`src/rtl/pathfinding_pkg.sv`:
```
// Shared pathfinding types: node records, special node ids, queue address width
// and the expansion FSM state encoding.
package pathfinding_pkg;

  localparam int QADDR_W   = 7;
  localparam int NUM_CHILD = 6;

  localparam logic [15:0] NODE_NONE     = 16'd0;
  localparam logic [15:0] NODE_SENTINEL = 16'd800;
  localparam logic [15:0] COST_MAX      = 16'hFFFF;

  typedef struct packed {
    logic [15:0] x_pos;
    logic [15:0] y_pos;
  } map_node;

  typedef struct packed {
    logic [15:0]                 node_id;
    logic [15:0]                 parent_node_id;
    logic [15:0]                 current_cost;
    map_node                     loc;
    logic [NUM_CHILD-1:0][15:0]  child_id;
    logic [NUM_CHILD-1:0][15:0]  distance;
  } node_info;

  localparam int NODE_W = $bits(node_info);

  typedef enum logic [3:0] {
    S_IDLE,
    S_LATCH,
    S_SLOT,
    S_MAP_ADDR,
    S_MAP_WAIT,
    S_MAP_READ,
    S_FIND,
    S_WAIT_FIND,
    S_DECIDE,
    S_WRITE,
    S_DONE
  } expand_state_t;

  function automatic logic [15:0] sat_add16(input logic [15:0] a, input logic [15:0] b);
    logic [16:0] sum;
    sum = {1'b0, a} + {1'b0, b};
    return sum[16] ? COST_MAX : sum[15:0];
  endfunction

  function automatic logic is_empty_slot(input logic [15:0] id);
    return (id == NODE_NONE) || (id == NODE_SENTINEL);
  endfunction

endpackage

```
`src/rtl/expand_relax_calc.sv`:
```
// Edge relaxation for one child: saturating path cost and the insert/update/drop
// decision against the queue state.
module expand_relax_calc
  import pathfinding_pkg::*;
#(
  parameter int MAX_NODES = 100
) (
  input  logic [15:0]        cur_cost,
  input  logic [15:0]        distance,
  input  logic               queued,
  input  logic [15:0]        queued_cost,
  input  logic [QADDR_W-1:0] tail,
  output logic [15:0]        new_cost,
  output logic               do_write,
  output logic               use_tail,
  output logic               overflow_hit
);

  localparam logic [QADDR_W-1:0] TAIL_LIMIT = QADDR_W'(MAX_NODES);

  // NOTE: every output gets a default before the branches so no latch is inferred.
  always_comb begin
    new_cost     = sat_add16(cur_cost, distance);
    do_write     = 1'b0;
    use_tail     = 1'b0;
    overflow_hit = 1'b0;
    if (queued) begin
      // Strictly cheaper only: a tie keeps the entry already in the queue.
      do_write = (new_cost < queued_cost);
    end else if (tail < TAIL_LIMIT) begin
      do_write = 1'b1;
      use_tail = 1'b1;
    end else begin
      overflow_hit = 1'b1;
    end
  end

endmodule

```
`src/rtl/queue_expand_node.sv`:
```
// Expands the current min-cost node: fetches each child, asks queue_child whether it
// is queued, relaxes the edge and writes the queue RAM. Option: QUEUE_EXPAND_PARENT_SKIP_EN.
module queue_expand_node
  import pathfinding_pkg::*;
#(
  parameter int MAX_NODES = 100
) (
  input  logic               clk,
  input  logic               reset,
  input  logic               start,
  input  logic [NODE_W-1:0]  current_node,
  input  logic [QADDR_W-1:0] tail_in,
  output logic [15:0]        map_rd_address,
  input  logic [NODE_W-1:0]  map_rd_data,
  output logic               find_child,
  output logic [NODE_W-1:0]  child_node,
  input  logic               child_done,
  input  logic               child_queued,
  input  logic [QADDR_W-1:0] child_address,
  input  logic [NODE_W-1:0]  child_from_queue,
  output logic               wr_en,
  output logic [QADDR_W-1:0] wr_address,
  output logic [NODE_W-1:0]  wr_data,
  output logic               busy,
  output logic               done,
  output logic [QADDR_W-1:0] tail_out,
  output logic               overflow
);

  localparam logic [2:0] LAST_IDX = 3'(NUM_CHILD);

  expand_state_t      state;
  logic [2:0]         idx;
  logic [QADDR_W-1:0] tail;

  node_info           cur;
  node_info           q_entry;
  logic               q_queued;
  logic [QADDR_W-1:0] q_addr;

  logic [15:0]        slot_id;
  logic               skip_slot;
  logic [15:0]        new_cost;
  logic               do_write;
  logic               use_tail;
  logic               overflow_hit;
  node_info           patched;

  logic               unused_cur;
  assign unused_cur = ^{cur.loc, cur.parent_node_id};

  assign slot_id = cur.child_id[idx];

  always_comb begin
    skip_slot = is_empty_slot(slot_id);
`ifdef QUEUE_EXPAND_PARENT_SKIP_EN
    if (slot_id == cur.parent_node_id) skip_slot = 1'b1;
`endif
  end

  expand_relax_calc #(.MAX_NODES(MAX_NODES)) u_relax (
    .cur_cost     (cur.current_cost),
    .distance     (cur.distance[idx]),
    .queued       (q_queued),
    .queued_cost  (q_entry.current_cost),
    .tail         (tail),
    .new_cost     (new_cost),
    .do_write     (do_write),
    .use_tail     (use_tail),
    .overflow_hit (overflow_hit)
  );

  // Only the parent link and the cost change; every other field passes through.
  always_comb begin
    patched                = q_queued ? q_entry : node_info'(child_node);
    patched.parent_node_id = cur.node_id;
    patched.current_cost   = new_cost;
  end

  // NOTE: pure datapath registers carry no reset; they are always loaded before use.
  always_ff @(posedge clk) begin
    if (state == S_IDLE && start) cur <= node_info'(current_node);
    if (state == S_WAIT_FIND && child_done) begin
      q_queued <= child_queued;
      q_addr   <= child_address;
      q_entry  <= node_info'(child_from_queue);
    end
  end

  // NOTE: state and registered outputs use non-blocking assignments only.
  always_ff @(posedge clk) begin
    if (reset) begin
      state          <= S_IDLE;
      idx            <= '0;
      tail           <= '0;
      map_rd_address <= '0;
      find_child     <= 1'b0;
      child_node     <= '0;
      wr_en          <= 1'b0;
      wr_address     <= '0;
      wr_data        <= '0;
      busy           <= 1'b0;
      done           <= 1'b0;
      tail_out       <= '0;
      overflow       <= 1'b0;
    end else begin
      case (state)
        S_IDLE: begin
          if (start) begin
            busy     <= 1'b1;
            overflow <= 1'b0;
            tail     <= tail_in;
            state    <= S_LATCH;
          end
        end
        S_LATCH: begin
          idx   <= '0;
          state <= S_SLOT;
        end
        S_SLOT: begin
          if (idx == LAST_IDX) begin
            done     <= 1'b1;
            busy     <= 1'b0;
            tail_out <= tail;
            state    <= S_DONE;
          end else if (skip_slot) begin
            idx <= idx + 3'd1;
          end else begin
            map_rd_address <= slot_id;
            state          <= S_MAP_ADDR;
          end
        end
        S_MAP_ADDR: state <= S_MAP_WAIT;
        // Map memory has two cycles of read latency after the address changes.
        S_MAP_WAIT: state <= S_MAP_READ;
        S_MAP_READ: begin
          child_node <= map_rd_data;
          find_child <= 1'b1;
          state      <= S_FIND;
        end
        S_FIND: begin
          find_child <= 1'b0;
          state      <= S_WAIT_FIND;
        end
        S_WAIT_FIND: begin
          if (child_done) state <= S_DECIDE;
        end
        S_DECIDE: begin
          if (do_write) begin
            wr_en      <= 1'b1;
            wr_address <= use_tail ? tail : q_addr;
            wr_data    <= patched;
            if (use_tail) tail <= tail + 7'd1;
          end
          if (overflow_hit) overflow <= 1'b1;
          state <= S_WRITE;
        end
        S_WRITE: begin
          wr_en <= 1'b0;
          idx   <= idx + 3'd1;
          state <= S_SLOT;
        end
        S_DONE: begin
          done  <= 1'b0;
          state <= S_IDLE;
        end
        default: state <= S_IDLE;
      endcase
    end
  end

endmodule

```
`config.mk`:
```
export PLATFORM = ihp-sg13g2
export DESIGN_NAME = queue_expand_node
export DESIGN_NICKNAME = d
export VERILOG_FILES = /design/src/rtl/pathfinding_pkg.sv /design/src/rtl/expand_relax_calc.sv /design/src/rtl/queue_expand_node.sv
export SDC_FILE = /design/constraint.sdc
export NUM_CORES = 2
export LEC_CHECK = 0
export BUFFER_PORTS_ARGS = -buffer_cell sg13g2_buf_2
export CORE_UTILIZATION = 40
export DETAILED_ROUTE_END_ITERATION = 6
export GPL_TIMING_DRIVEN = 0
export PLACE_DENSITY = 0.6
export SLEW_MARGIN = 0
export SYNTH_ARGS = -nofsm -noshare
export SYNTH_HDL_FRONTEND = slang
export SYNTH_SLANG_ARGS = --single-unit
export TNS_END_PERCENT = 30
```
`constraint.sdc`:
```
create_clock -name clk -period 7.6 [get_ports clk]
set_clock_uncertainty 0.2 [all_clocks]
set_input_delay 1.14 -clock clk [delete_from_list [all_inputs] [get_ports clk]]
set_output_delay 1.14 -clock clk [all_outputs]
set_load 0.02 [all_outputs]
```
==> qor_table.md <==
| Item | Value |
| --- | --- |
| Router iterations before antenna repair | 5 |
| Slack of the worst reg-to-reg path | 2260 ps |
| Filler cell count | 12530 |
| Final setup violation count | 0 |
| Largest net degree at the start of global routing | 17 |
| Worst-path cell with the longest stage delay | sg13g2_buf_1 |
| Fraction of power spent switching nets | 0.2193 |
| Run status | finished, violations left |
| Startpoint of the worst-slack reg-to-reg timing path | idx[0]$_SDFFE_PP0P_ |
| Total routing resource utilization after global routing | 0.1480 |
| Yosys Warn Count | 1 |
| Buf+Inv Stages, Crit Path | 14 |
| Data arrival time of the worst path | 5410 ps |
| Crit Path Max Fanout | 8 |
| Well Taps | 0 |
| Setup TNS after final layout | 0 ps |
| Proportion of layout cells with a drive suffix above 1 | 0.2393 |
| Number of max-fanout violations in the final report | 1 |
| Cell family contributing the most delay on the critical path | buffers and inverters |
| Core box area | 228800 sq um |
| Reported leakage power | 7377 nW |
| Leading cell type in the layout, fill and taps excluded | sg13g2_buf_2 |
| Post-synthesis cell count | 4574 |
| Max Slew Vio Count | 0 |
| Post-synthesis register bit count | 1081 |
| Achievable Freq | 187.4 MHz |
| Part of the total power dissipated in the clock network | 0.299 |
| Path type of the worst setup path | flip-flop to flip-flop |
| Number of distinct library cells after synthesis | 39 |
| Via count | 44600 |
| Worst r2r path cells | 28 |
| Relative slew slack | 0.7231 |
| Worst-case setup slack after placement | 2230 ps |
| Final Non-Filler Cells | 7556 |
| H-tree depth | 5 |
| Cell depth of the worst hold path | 2 |
| CTS clk-pin slew, worst paths | 30 ps |
| Final core utilization | 0.5417 |
| Number of top-level design ports | 1414 |
| Die X-Extent | 515.8 um |
| Int Power | 14.61 mW |
| Share of power burned in registers | 0.521 |
| Count of antenna-violating nets left after detailed routing | 0 |
| Most repeated library cell on the critical path | sg13g2_buf_1 |
| Half-perimeter wire length after detailed placement | 266.0 mm |
| DIE AREA | 266100 sq um |
| Sequential element share of the synthesized area | 0.5726 |
| Area Growth Syn to Fin | 34.03% |
| Min-Delay Startpoint | wr_en$_SDFFE_PP0P_ |
| Gates resized, CTS repair | 0 |
| Combinational Power Share | 0.179 |
| Clock Path Buffers | 4 |
| P_sw | 4.106 mW |
| DRT iter0 DRCs | 2842 |
| CP max stage delay | 380 ps |
| Power per standard cell area | 151.1 nW/um^2 |
| Slew @ Worst Pin | 694.3 ps |
| Max-capacitance violation count | 0 |
| Post-Synthesis Cell Area | 92490 sq um |
| Sort of element at the end of the critical path | flip-flop |
| PortBufs | 1347 |
| Commonest non-fill, non-tap cells in the layout | 1377 x sg13g2_buf_2, 1081 x sg13g2_dfrbpq_1, 1081 x sg13g2_tiehi |
| Number of vias per cell after detailed routing | 5.902 |
| Vertical die dimension | 515.8 um |
| WL/cell | 41.97 um |
| Antenna violations before repair | 6 |
| Final wirelength | 317.2 mm |
| Cell chosen for the clock root | sg13g2_buf_16 |
| Number of nets in the layout | 8382 |
| Worst reg2reg endpoint | wr_data[257]$_SDFFE_PP0P_ |
| RSZ-0062 raised after global routing | no |
| Sinks on Clock Net | 1081 |
| Via count of the first global-routing pass | 46090 |
| Total clock buffers created by CTS | 185 |
| Residual DRC count | 0 |
| Metal2 wire length | 153.1 mm |
| Clock latency at the later pin of the worst-skew pair | 430 ps |
| Violations in the final reports | max-fanout violations |
| Global-route wire length before repair | 426.7 mm |
| WL Metal4 | 11.62 mm |
| Most area-consuming cells after synthesis | sg13g2_dfrbpq_1 57%, sg13g2_mux2_1 11%, sg13g2_nand2_1 5.0% |
| Peak supply drop | 0.006693 V |
| Worst Hold Endpoint | wr_en$_SDFFE_PP0P_ |
| Final worst-path setup slack | 2264 ps |
| Final estimated routing congestion in global placement | 0.6321 |
| Synth top area share | 0.5726 |
| GRT Residual Overflow | 0 |
| Worst min-delay path category | flip-flop to flip-flop |
| Metal3 layer wire length in the routed design | 152.3 mm |
| Cell taking the most area after synthesis | sg13g2_dfrbpq_1 |
| Req. time, crit path | 7670 ps |
| Number of hold buffers added after cts | 0 |
| Critical path startpoint category | flip-flop |
| Mean instance size in the synthesized netlist | 20.22 sq um |
| Clock tree from TritonCTS | built |
| Starting density of the core | 0.4041 |
| FP Rows | 126 |
| Final critical-path share of the clock period | 0.7021 |
| Total count of hold-check failures in the final report | 0 |
| Final Critical Period | 5336 ps |
| Number of buffers inserted by post-CTS setup repair | 0 |
| Dpl cells | 7360 |
## power groups by stage
| stage | Clock (mW) | Sequential [mW] | Combinational [mW] |
|---|---|---|---|
| floorplan | 0 | 9.73 | 2.16 |
| global placement | 0 | 9.78 | 3.17 |
| detailed placement | 0 | 9.82 | 3.31 |
| CTS | 5.61 | 9.76 | 3.34 |
| global route | 5.82 | 9.84 | 3.66 |
| finish | 5.61 | 9.76 | 3.35 |
## flip-flops by register name, indices dropped and copies added, names as in the netlist, 3 cells and up
signal,flops
child_node,272
map_rd_address,16
q_entry,256
idx,3
q_addr,7
tail,7
wr_data,272
cur,224
state,4
tail_out,7
wr_address,7
## synthesized netlist by cell type (all sizes together)
library cell,count
nand2,639
a21o,15
dfrbpq,1081
xnor2,9
tiehi,1
a221oi,263
a22oi,42
o21ai,68
and3,8
a21oi,354
and4,7
buf,468
or3,5
xor2,7
nor3,553
mux2,548
nor2,62
inv,36
or2,13
nand3b,7
nand4,14
or4,3
nor2b,261
nor4,9
nand2b,6
and2,31
nand3,45
mux4,19
## final cells by class
| cell class | count | area, sq um | share of cell area |
|---|---|---|---|
| Antenna cell | 1 | 5.443 | 0.00004391 |
| Multi-Input combinational cell | 2988 | 33790 | 0.2726 |
| Inverter | 36 | 197.8 | 0.001595 |
| Clock inverter | 1 | 5.443 | 0.00004391 |
| Sequential cell | 1081 | 52960 | 0.4272 |
| Timing Repair Buffer | 1706 | 14830 | 0.1196 |
| Buffer | 468 | 5536 | 0.04466 |
| Clock buffer | 194 | 8800 | 0.07099 |
| Tie cell | 1081 | 7845 | 0.06329 |
## tightest hold or removal path: cells and delay by family, from the launching register on
family,cells,cell delay [ps]
AND/OR/NAND/NOR,1,40
AO/OA/AOI/OAI,1,40
flip-flops,1,180
## cells by family (layout without fill, tap and decap cells)
logic type                count (synthesis)  count (layout)  synth area share
other                                     1            1082        0.00007847
buffers and inverters                   504            2405           0.06199
xor gates and xnor gates                 16              16          0.002511
and+or+nand+nor                        1663            1663            0.1575
DFF                                    1081            1081            0.5726
muxes                                   567             567            0.1153
AOI/OAI and AO/OA                       742             742           0.08995
## metal layers
layer | up-vias | GRT usage | share of wire
Metal3 | 1213 | 0.2577 | 0.48
Metal4 | 26 | 0.004276 | 0.037
Metal2 | 21340 | 0.3357 | 0.48
Metal1 | 22020 | - | -
Metal5 | - | 0 | 0.00060
## worst max path at each step
stage / cells past startpoint / slack (ps) / from / end
global placement: 23 / 3680 / idx[0]$_SDFFE_PP0P_ / wr_data[187]$_SDFFE_PP0P_
detailed placement: 28 / 2230 / idx[0]$_SDFFE_PP0P_ / wr_data[257]$_SDFFE_PP0P_
CTS: 28 / 2210 / idx[0]$_SDFFE_PP0P_ / wr_data[257]$_SDFFE_PP0P_
global route: 28 / 1820 / idx[0]$_SDFFE_PP0P_ / wr_data[257]$_SDFFE_PP0P_
floorplan: 24 / 4540 / idx[0]$_SDFFE_PP0P_ / wr_data[120]$_SDFFE_PP0P_
finish: 28 / 2260 / idx[0]$_SDFFE_PP0P_ / wr_data[257]$_SDFFE_PP0P_
## stage by stage
step	total power, mW	instance area [sq um]	hold WS [ps]
global route	19.32	124000	93.79
floorplan	11.90	100300	80.39
global placement	12.95	112500	76.04
CTS	18.70	124000	84.91
detailed placement	13.13	115100	78.08
finish	18.73	124000	86.62
No activity file was read; power rests on OpenSTA's default activity.
